File: config.mk
export PLATFORM = asap7
export DESIGN_NAME = gpio_ahb_bridge
export DESIGN_NICKNAME = d
export VERILOG_FILES = /design/src/rtl/gpio_pkg.sv /design/src/rtl/gpio_ahb_addr_check.sv /design/src/rtl/gpio_ahb_bridge.sv
export SDC_FILE = /design/constraint.sdc
export NUM_CORES = 1
export LEC_CHECK = 0
export BUFFER_PORTS_ARGS = -buffer_cell BUFx4_ASAP7_75t_R
export CAP_MARGIN = 25
export CORE_UTILIZATION = 45
export CORNER = WC
export DETAILED_ROUTE_END_ITERATION = 10
export GPL_ROUTABILITY_DRIVEN = 0
export GPL_TIMING_DRIVEN = 0
export PLACE_DENSITY = 0.82
export SYNTH_ARGS = -nofsm -noshare
export SYNTH_HDL_FRONTEND = slang
export SYNTH_HIERARCHICAL = 1
export SYNTH_MINIMUM_KEEP_SIZE = 0
export SYNTH_SLANG_ARGS = --single-unit
File: constraint.sdc
# times in ps, capacitances in fF
create_clock -name clk -period 350 [get_ports clk]
set_input_delay 17.5 -clock clk [delete_from_list [all_inputs] [get_ports clk]]
set_output_delay 17.5 -clock clk [all_outputs]
set_load 1 [all_outputs]
File: src/rtl/gpio_pkg.sv
// Shared AHB encodings, register count and bridge state type for the GPIO bus front ends.
package gpio_pkg;

   localparam logic [1:0] HTRANS_IDLE   = 2'b00;
   localparam logic [1:0] HTRANS_BUSY   = 2'b01;
   localparam logic [1:0] HTRANS_NONSEQ = 2'b10;
   localparam logic [1:0] HTRANS_SEQ    = 2'b11;

   localparam logic [2:0] HSIZE_WORD = 3'b010;

   localparam int NUM_GPIO_REGS = 6;

   typedef enum logic [2:0] {
      ST_IDLE,
      ST_WRITE,
      ST_READ_WAIT,
      ST_READ_DONE,
      ST_ERR1,
      ST_ERR2
   } bridge_state_t;

   // Only NONSEQ and SEQ carry a real transfer; IDLE and BUSY get a free OKAY.
   function automatic logic htransActive(input logic [1:0] htrans);
      logic active;
      case (htrans)
         HTRANS_NONSEQ, HTRANS_SEQ: active = 1'b1;
         HTRANS_IDLE, HTRANS_BUSY:  active = 1'b0;
         default:                   active = 1'b0;
      endcase
      return active;
   endfunction

endpackage

File: src/rtl/gpio_ahb_addr_check.sv
// Combinational legality check for a word-register bus access: word size, word alignment and index range.
module gpio_ahb_addr_check
   import gpio_pkg::*;
#(
   parameter int WIDTH    = 32,
   parameter int NUM_REGS = NUM_GPIO_REGS
) (
   input  logic [WIDTH-1:0] haddr_i,
   input  logic [2:0]       hsize_i,
   output logic             legal_o
);

   localparam logic [WIDTH-3:0] LIMIT = (WIDTH-2)'(NUM_REGS);

   always_comb begin
      legal_o = (hsize_i == HSIZE_WORD) &&
                (haddr_i[1:0] == 2'b00) &&
                (haddr_i[WIDTH-1:2] < LIMIT);
   end

endmodule

File: src/rtl/gpio_ahb_bridge.sv
// AHB-Lite slave front end for the GPIO register core: AHB address/data phases become single-cycle core strobes.
// Define GPIO_AHB_ERR_RESP_EN to answer illegal accesses with a two-cycle ERROR response instead of a silent OKAY.
module gpio_ahb_bridge
   import gpio_pkg::*;
#(
   parameter int WIDTH     = 32,
   parameter int NUM_REGS  = NUM_GPIO_REGS,
   parameter int READ_WAIT = 1
) (
   input  logic             clk,
   input  logic             reset,
   input  logic             hsel,
   input  logic [WIDTH-1:0] haddr,
   input  logic [1:0]       htrans,
   input  logic             hwrite,
   input  logic [2:0]       hsize,
   input  logic [WIDTH-1:0] hwdata,
   input  logic             hready,
   output logic             hreadyout,
   output logic             hresp,
   output logic [WIDTH-1:0] hrdata,
   output logic             sel,
   output logic             w_en,
   output logic             r_en,
   output logic [WIDTH-1:0] addr,
   output logic [WIDTH-1:0] wdata,
   input  logic [WIDTH-1:0] rdata
);

   localparam logic [2:0] WAIT_LOAD = 3'(READ_WAIT - 1);

   bridge_state_t    state_q, state_d;
   logic [WIDTH-1:0] addrIdx_q, addrIdx_d;
   logic [WIDTH-1:0] readData_q, readData_d;
   logic [2:0]       waitCnt_q, waitCnt_d;
   logic             accept;
   logic             legal;
   logic             canAccept;

   gpio_ahb_addr_check #(
      .WIDTH    (WIDTH),
      .NUM_REGS (NUM_REGS)
   ) u_addrCheck (
      .haddr_i (haddr),
      .hsize_i (hsize),
      .legal_o (legal)
   );

   assign accept = hsel & hready & htransActive(htrans);

   always_ff @(posedge clk or posedge reset) begin
      if (reset) begin
         state_q    <= ST_IDLE;
         addrIdx_q  <= '0;
         readData_q <= '0;
         waitCnt_q  <= '0;
      end else begin
         state_q    <= state_d;
         addrIdx_q  <= addrIdx_d;
         readData_q <= readData_d;
         waitCnt_q  <= waitCnt_d;
      end
   end

   always_comb begin
      state_d    = state_q;
      addrIdx_d  = addrIdx_q;
      readData_d = readData_q;
      waitCnt_d  = waitCnt_q;
      hreadyout  = 1'b1;
      hresp      = 1'b0;
      sel        = 1'b0;
      w_en       = 1'b0;
      r_en       = 1'b0;
      canAccept  = 1'b0;

      case (state_q)
         ST_IDLE: begin
            canAccept = 1'b1;
         end
         ST_WRITE: begin
            sel       = 1'b1;
            w_en      = 1'b1;
            canAccept = 1'b1;
         end
         ST_READ_WAIT: begin
            sel       = 1'b1;
            r_en      = 1'b1;
            hreadyout = 1'b0;
            if (waitCnt_q == 3'd0) begin
               readData_d = rdata;
               state_d    = ST_READ_DONE;
            end else begin
               waitCnt_d = waitCnt_q - 3'd1;
            end
         end
         ST_READ_DONE: begin
            canAccept = 1'b1;
         end
`ifdef GPIO_AHB_ERR_RESP_EN
         ST_ERR1: begin
            hreadyout = 1'b0;
            hresp     = 1'b1;
            state_d   = ST_ERR2;
         end
         ST_ERR2: begin
            hresp     = 1'b1;
            canAccept = 1'b1;
         end
`endif
         default: begin
            state_d = ST_IDLE;
         end
      endcase

      // Any cycle that ends a data phase with hreadyout high may also carry the next address phase.
      if (canAccept) begin
         state_d = ST_IDLE;
         if (accept) begin
            addrIdx_d = {2'b00, haddr[WIDTH-1:2]};
            if (legal && hwrite) begin
               state_d = ST_WRITE;
            end else if (legal) begin
               state_d   = ST_READ_WAIT;
               waitCnt_d = WAIT_LOAD;
            end else begin
`ifdef GPIO_AHB_ERR_RESP_EN
               state_d = ST_ERR1;
`else
               state_d = ST_IDLE;
               if (!hwrite) begin
                  readData_d = '0;
               end
`endif
            end
         end
      end
   end

   assign addr   = sel ? addrIdx_q : '0;
   assign wdata  = w_en ? hwdata : '0;
   assign hrdata = readData_q;

endmodule
==> Word level (Yosys, flattened, before mapping) <==
Index checks and enable logic that the tools add are counted.
{ "op_classes": {"reduce_logical": 13, "add_sub_neg": 1, "muxes": 27, "bitwise_logic": 2, "n_eq_ne": 9, "n_lt_le_gt_ge": 1} }
{ "op_table": {"columns": ["op", "n"], "rows": [
  ["32-bit two-way mux", 8],
  ["30-bit by 3-bit < comparator with 1-bit output (second input constant)", 1],
  ["30-bit two-way mux", 1],
  ["3-bit two-way mux", 8],
  ["3-bit by 2-bit == test with 1-bit output (second input constant)", 3],
  ["3-bit zero test", 2],
  ["2-bit two-way mux", 3],
  ["3-bit one-hot mux with 2 select lines", 1],
  ["2-bit OR reduction", 3],
  ["1-bit two-way mux", 5],
  ["2-bit == test (second input constant)", 2],
  ["2-bit zero test", 2],
  ["2-bit AND reduction", 2],
  ["3-bit by 1-bit == test with 1-bit output (second input constant)", 1],
  ["1-bit logical AND", 3],
  ["3-bit inequality test (second input constant)", 1],
  ["3-bit OR reduction", 1],
  ["3-bit by 1-bit subtractor with 3-bit output (second input constant)", 1],
  ["1-bit bitwise AND", 2],
  ["2-bit by 1-bit == test with 1-bit output (second input constant)", 1],
  ["2-bit by 1-bit inequality test with 1-bit output (second input constant)", 1],
  ["1-bit one-hot mux with 2 select lines", 1]
]} }
{ "totals": {"register_bits": 68, "out_inout_bits": 101, "wordCells": 57} }

==> Depth between registers and ports, before layout <==
Gate-level depths: netlist of the first run.
{ "depth": {"depth_word": 8, "depth_mapped": 8, "mapped_depth_nobuf": 6} }

==> Modules after synthesis <==
The synthesis of the first run kept the hierarchy.
{ "modules_own_cells": {"columns": ["module", "area_each_um2", "instances", "cells_each", "seq_area_each_um2"], "rows": [
  ["gpio_ahb_bridge", 60.157, 1, 426, 25.398],
  ["gpio_ahb_addr_check", 1.516, 1, 15, 0.000]
]} }

==> Worst setup path before layout of the first run <==
OpenSTA, ideal clock, no wires.
{ "synth_timing": {"kind": "input to register", "from": "in haddr[26]", "to": "reg readData_q[10], in the netlist hrdata[10]", "arrival_ps": 332.3, "path_slack_ps": -14.8, "path_stages": 8, "n_path_buf": 2, "path_cell_list": "OR4x1 NOR3x1 AND4x2 OR2x2 AO211x2 BUFx2 OA211x2 BUFx6f"} }
{ "synth_between": {"elab_chain_cells": 6, "word_cells_on_any_way": 7} }
{ "synth_lines": {"columns": ["element", "line_no", "text"], "rows": [
  ["from (decl)", "gpio_ahb_bridge.sv:13", "input logic [WIDTH-1:0] haddr,"],
  ["30-bit by 3-bit < comparator with 1-bit output (*)", "gpio_ahb_addr_check.sv:18", "(haddr_i[WIDTH-1:2] < LIMIT);"],
  ["1-bit logical AND (*)", "gpio_ahb_addr_check.sv:17", "(haddr_i[1:0] == 2'b00) &&"],
  ["net legal", "gpio_ahb_bridge.sv:37", "logic legal;"],
  ["32-bit two-way mux / 1-bit logical AND (equally long branches)", "gpio_ahb_bridge.sv:123, gpio_ahb_bridge.sv:121", null],
  ["32-bit two-way mux (*)", "gpio_ahb_bridge.sv:121", "if (legal && hwrite) begin"],
  ["32-bit two-way mux (*)", "gpio_ahb_bridge.sv:119", "if (accept) begin"],
  ["32-bit two-way mux (*)", "gpio_ahb_bridge.sv:117", "if (canAccept) begin"],
  ["net readData_d[10]", "gpio_ahb_bridge.sv:34", "logic [WIDTH-1:0] readData_q, readData_d;"],
  ["to (signal assigned)", "gpio_ahb_bridge.sv:60", "readData_q <= readData_d;"],
  ["to (decl)", "gpio_ahb_bridge.sv:34", null]
]} }
The timed path passes the listed nets; every way through them passes the cells marked *.
A chain may end at the register's enable or synchronous reset.

==> Worst setup path in the final report of the first run <==
{ "layout_timing": {"from": "reg state_q[1]", "to": "out addr[9]"} }
{ "layout_between": {"elab_chain_cells": 4, "word_cells_on_any_way": 5} }
{ "layout_lines": {"columns": ["element", "line_no", "text"], "rows": [
  ["from (decl)", "gpio_ahb_bridge.sv:32", "bridge_state_t state_q, state_d;"],
  ["from (signal assigned)", "gpio_ahb_bridge.sv:58", "state_q <= state_d;"],
  ["3-bit by 2-bit == test with 1-bit output / 3-bit by 1-bit == test with 1-bit output (equally long branches)", "gpio_ahb_bridge.sv:77", "case (state_q)"],
  ["2-bit OR reduction (no source line) (*)", null, null],
  ["1-bit two-way mux (*)", "gpio_ahb_bridge.sv:77", null],
  ["30-bit two-way mux (*)", "gpio_ahb_bridge.sv:140", "assign addr = sel ? addrIdx_q : '0;"],
  ["to (decl)", "gpio_ahb_bridge.sv:25", "output logic [WIDTH-1:0] addr,"]
]} }
Every way passes the cells marked *; elsewhere a longest branch is shown, timed or not.

==> impl_metrics.tcl, run 1 <==
set metrics [dict create \
    outcome "complete, but fails checks" \
    violations "setup timing" \
    cts.clk_slew.worst_paths_ps 33 \
    nNetsFinal 867 \
    vias_per_cell 6.84 \
    period_needed_ps 426 \
    drc_errors 0 \
    powerDensity_mw_per_mm2 3690 \
    htree_levels 3 \
    syn-cell-area_um2 61.7 \
    synth-seq-cells 67 \
    cts_tree "done" \
    avgRoutedWirePerCell_um 2.18 \
    pwr-share-seq_pct 43.9 \
    ys_top_cells_by_count "68 x INVx1, 67 x DFFASRHQNx1, 62 x OA211x2" \
    cp-end-kind "primary output" \
    crit_chain "BUFx6f, BUFx12f, XNOR2x1, BUFx6f, BUFx12f, NOR2x2, BUFx6f" \
    fin_crit_sh_pct 122 \
    p_comb_share_pct 18.2 \
    boundaryPins 207 \
    grt_max_degree 29 \
    p_sw_share_pct 28.7 \
    synth_comb_area_leader "compound AO/OA/AOI/OAI gates" \
    die_h_um 13.7 \
    drv_slew 0 \
    rsz0062_at_grt "yes" \
    firstDrtPassIters 6 \
    seqCellArea_um2 25.4 \
    initial_utilization_pct 45.5 \
    rows 43 \
    ys_seq_area_share_pct 41.2 \
    cap_violations 0 \
    core_area_um2 135 \
    ys_warn_count 33 \
    worstPathArrival_ps 408 \
    required_ps 333 \
    portBuffers 202 \
    post-synth-top-count-cell "INVx1" \
    area_delta_synth_final_pct 60.4 \
    reg2reg_from "state_q[1]" \
    synth_area_leaders "DFFASRHQNx1 41%, OA211x2 12%, BUFx6f 9.0%" \
    cts_buffer_depth 2 \
    cpPeakStageDelay_ps 98 \
    synth_compound_area_share_pct 19.8 \
    synth_cell_types 34 \
    setup_viol 128 \
    hold_violations 0 \
    antenna_left 0 \
    switchingPower_mw 0.105 \
    cts.sinks 67 \
    p_int_mw 0.258 \
    grt_pass1_wl_um 2890 \
    fill_cells 598 \
    async_reset_ff_share_pct 100 \
    multiInputGateArea_um2 25.6 \
    clock_skew_ps 6.48 \
    startpoint "state_q[1]" \
    synth-xor-area-share_pct 0.284 \
    syn_inst 441 \
    synthFlopType "DFFASRHQNx1" \
    dp_hpwl_um 1340 \
    hold_path.class "in2async" \
    num_vias 5829 \
    power_leakage_nw 1740 \
    crit_type "reg2out" \
    slew_headroom_pct 70.9 \
    fmax_mhz 2350 \
    synth_top_cell_area_share_pct 41.2 \
    slowest_stage "DFFASRHQNx1" \
    synthAdderAreaFrac_pct 0 \
    fin_ws_ps -75.9 \
    cts_made_buffers 9 \
    dieArea_um2 188 \
    cts_root_buf "BUFx4" \
    synth-simple-area-share_pct 19.1 \
    routed_wl_um 1860 \
    grt_use_total_pct 11.8 \
    power_mw 0.365 \
    p_clk_share_pct 38.0 \
    path_max_fanout 7 \
    dp_slack_ps -73.7 \
    drive_above_1_share_pct 57.6 \
    rrSetupSlack_ps -58 \
    drtIter0Drc 155 \
    avgSynthCellArea_um2 0.140 \
    tightest_slew_ps 93.0 \
    yosysTopAreaCell "DFFASRHQNx1" \
    diodes 0 \
    worstSetupStartpointType "register" \
    grt_pass1_vias 5704 \
    ir_drop_mv 2.31 \
    cpMostUsedCell "BUFx6f" \
    insertion_delay_ps 91 \
    grt-ovfl-total 0 \
    die_x_um 13.7 \
]
==> metrics by stage <==
step	setup TNS, ps	util, %	hold WS [ps]	instances	instance area, um2
floorplan	-239	-	38.9	509	64.9
global placement	-8947	65.0	80.1	797	88.0
detailed placement	-2796	65.5	53.0	799	88.7
CTS	-7036	71.6	1.35	844	97.0
global route	-8720	73.1	0.567	852	98.9
finish	-7515	73.1	3.27	852	98.9
==> area by class of cell <==
type	instances	share of cell area, %
timing repair buffer	272	30.0
multi-input combinational	222	25.9
sequential	67	25.7
buffer	48	7.41
inverter	71	3.40
tie	70	3.09
tap	86	2.53
clock buffer	14	1.80
clock inverter	2	0.162
==> flip-flops by register name, indices dropped and copies added (netlist names) <==
| register | cells |
|---|---|
| addrIdx_q | 30 |
| waitCnt_q | 3 |
| state_q | 2 |
| hrdata | 32 |
==> cells in the final DEF (no fill, tap or decap), types with 2 or more instances in the layout <==
| cell | count |
|---|---|
| AND2x2 | 3 |
| AND3x1 | 33 |
| AND4x2 | 2 |
| AOI21x1 | 31 |
| BUFx10 | 3 |
| BUFx12f | 17 |
| BUFx16f | 2 |
| BUFx2 | 57 |
| BUFx3 | 4 |
| BUFx4 | 179 |
| BUFx4f | 10 |
| BUFx6f | 60 |
| DFFASRHQNx1 | 67 |
| INVx1 | 65 |
| INVx3 | 4 |
| NOR2x1 | 10 |
| NOR2x2 | 24 |
| OA211x2 | 62 |
| OR4x1 | 7 |
| OR5x1 | 33 |
| TIEHIx1 | 67 |
| TIELOx1 | 3 |
==> timing repair <==
item / in CTS / in global routing
setup endpoints to repair: 116 / 130
hold endpoints to repair: 45 / 0
gates cloned: 11 / 0
setup buffers: 16 / 8
pin swaps: 32 / 0
hold buffers: 33 / 0
resized for setup: 173 / 28
==> layer usage <==
metal / global-route usage (%) / routed length (um) / part of all wire, % / up-vias
M1: - / - / - / 2072
M2: 24.1 / 596 / 32 / 3093
M3: 23.2 / 893 / 48 / 535
M4: 5.93 / 262 / 14 / 127
M5: 5.04 / 103 / 5.6 / 2
M6: 0 / 0 / 0 / 0
M7: 0 / 0 / 0 / -
==> cells by family (layout without fill, tap and decap cells) <==
group / count (synthesis) / in the layout
buf+inv: 150 / 407
simple gates: 119 / 119
compound gates: 102 / 102
flops: 67 / 67
other cells: 2 / 70
xor+xnor: 1 / 1
==> final timing paths <==
kind / endpoint / cells past startpoint
worst max-delay path: addr[9] / 7
worst min-delay path: hrdata[30] / 4
worst max register to register: addrIdx_q[3] / 10
worst min register to register: addrIdx_q[18] / 1
max in group asynchronous: hrdata[8] / 5
min in group clk: state_q[0] / 3
==> critical path, delay by kind of cell, from the launching register on <==
family	cells	cell delay, ps
AND/OR/NAND/NOR	1	18
buffers and inverters	5	166
XOR/XNOR	1	30
flip-flops	1	98
==> power by group through the flow <==
stage	combinational, mW	clock [mW]	sequential, mW
CTS	0.0646	0.140	0.159
floorplan	0.0254	0	0.158
finish	0.0663	0.138	0.160
global route	0.0694	0.145	0.161
global placement	0.0541	0	0.159
detailed placement	0.0571	0	0.159
Note: power is estimated with default switching activity, not from simulation.
==> inputs of run 2 (changes only) <==
- CORE_UTILIZATION: 45 -> 50
- PLACE_DENSITY: 0.82 -> 0.86
- clock period: 350 -> 440 ps (I/O delays scaled with it)
==> impl_metrics.tcl, run 2 (same netlist as run 1, synthesis figures left out) <==
set metrics [dict create \
    fill_cells 516 \
    dp_hpwl_um 1310 \
    required_ps 418 \
    drive_above_1_share_pct 55.5 \
    grt_use_total_pct 12.0 \
    ir_drop_mv 2.61 \
    htree_levels 3 \
    setup_tns_ps 0 \
    slowest_stage "DFFASRHQNx1" \
    outcome "completed" \
    powerDensity_mw_per_mm2 2990 \
    nNetsFinal 870 \
    tightest_slew_ps 108 \
    hold_path.class "in2async" \
    cpPeakStageDelay_ps 96 \
    seqCellArea_um2 25.4 \
    core_area_um2 120 \
    drtIter0Drc 145 \
    die_x_um 13.1 \
    worstSetupStartpointType "register" \
    critPathBufInv 5 \
    hold_violations 0 \
    rrSetupSlack_ps 32 \
    cts.clk_slew.worst_paths_ps 32 \
    rows 40 \
    design_area_um2 95.3 \
    clock_skew_ps 4.60 \
    portBuffers 202 \
    wirelength_m2_um 532 \
    cp-end-kind "primary output" \
    power_leakage_nw 1620 \
    diodes 0 \
    rsz0062_at_grt "yes" \
    die_h_um 13.1 \
    grt_pass1_vias 5481 \
    slew_headroom_pct 66.4 \
    layout_common_cells "192 x BUFx4, 67 x INVx1, 67 x DFFASRHQNx1, 67 x TIEHIx1, 63 x BUFx2" \
    routed_wl_um 1700 \
    grt_max_degree 32 \
    r2r-end "hrdata[25]" \
    crit_type "reg2out" \
    grt-ovfl-total 0 \
    initial_utilization_pct 51.6 \
    placed_cell_area_um2 88.2 \
    cts_root_buf "BUFx4" \
    multiInputGateArea_um2 24.8 \
    drv_slew 0 \
    largest_reg_flops 32 \
    cts.sinks 67 \
    cpMostUsedCell "BUFx6f" \
    final_common_cell "BUFx4" \
    worstPathArrival_ps 413 \
    boundaryPins 207 \
    cts_made_buffers 9 \
    vias_per_cell 6.70 \
    cap_violations 0 \
    dieArea_um2 172 \
    fmax_mhz 2300 \
    wl_m4_um 243 \
    firstDrtPassIters 4 \
    route.m3.wl_um 811 \
    period_needed_ps 435 \
    insertion_delay_ps 88 \
    drc_errors 0 \
    power_mw 0.285 \
    holdWs_ps 13.3 \
    area_delta_synth_final_pct 54.5 \
    avgRoutedWirePerCell_um 2.01 \
    num_vias 5679 \
    grt_pass1_wl_um 2610 \
    antenna_left 0 \
    cts_buffer_depth 2 \
    cts_tree "done" \
    fin_crit_sh_pct 99.0 \
    path_max_fanout 6 \
    reg2reg_from "state_q[1]" \
    setup_viol 0 \
    crit_chain "BUFx6f, BUFx12f, XNOR2x1, BUFx6f, BUFx6f, NOR2x1, BUFx4" \
    crit_family "buffers and inverters" \
    reg2reg_depth 7 \
]
==> run 2: cell types whose count changed in the layout (fill, tap and decap cells not counted), moves of 2 or more <==
| cell | previous run | this run |
|---|---|---|
| INVx1 | 65 | 67 |
| BUFx6f | 60 | 44 |
| BUFx4f | 10 | 17 |
| BUFx4 | 179 | 192 |
| BUFx3 | 4 | 8 |
| NOR2x1 | 10 | 22 |
| BUFx12f | 17 | 7 |
| NOR2x2 | 24 | 12 |
| BUFx2 | 57 | 63 |
==> run 2: final cells by class <==
cell class | count | share of cell area, %
Inverter | 71 | 3.43
Tie cell | 70 | 3.21
Buffer | 77 | 9.93
Tap cell | 80 | 2.45
Sequential cell | 67 | 26.6
Timing Repair Buffer | 246 | 26.3
Multi-Input combinational cell | 222 | 26.1
Clock buffer | 14 | 1.97
==> run 2: how the worst max path moves through the flow <==
stage | start | to | slack (ps) | depth (start not counted)
final | state_q[1] | addr[18] | 5 | 7
after global routing | state_q[1] | addr[19] | -9 | 7
after CTS | state_q[1] | addr[22] | -3 | 7
after detailed placement | haddr[26] | hrdata[30] | 0.7 | 9
after global placement | reset | hrdata[6] | -10 | 2
after floorplan | haddr[26] | hrdata[10] | 71 | 8
==> run 2: per-stage QoR <==
step           std cells  util, %  setup slack [ps]
2_1_floorplan        509        -              70.7
3_3_place_gp         791     73.3             -9.78
3_5_place_dp         793     73.8             0.669
4_1_cts              845     78.3             -2.87
5_1_grt              847     79.7             -9.40
6_report             847     79.7              4.53
==> run 2: tightest hold or removal path: stages <==
cell and delay (ps):
BUFx2 23, BUFx4 37, BUFx2 30, INVx3 38
==> run 2: timing repair <==
action,in CTS,in global routing
pin swaps,1,0
endpoints found under the hold margin,45,1
endpoints found under the setup margin,61,64
hold buffers,32,1
cloned,2,1
resized for setup,28,38
setup buffers,5,2
==> run 2: report_power, final <==
group / total (mW) / internal [mW] / switching (mW)
clock network: 0.109 / 0.0629 / 0.0461
logic: 0.0498 / 0.0288 / 0.0195
registers: 0.126 / 0.114 / 0.0114
total: 0.285 / 0.206 / 0.0770
==> run 2: layer usage <==
layer | global-route usage, % | share of wire, % | vias to the layer above
M2 | 25.0 | 31 | 2945
M1 | - | - | 2077
M6 | 0 | 0 | 0
M3 | 23.4 | 48 | 525
M4 | 5.12 | 14 | 130
M7 | 0 | 0 | -
M5 | 5.72 | 6.7 | 2
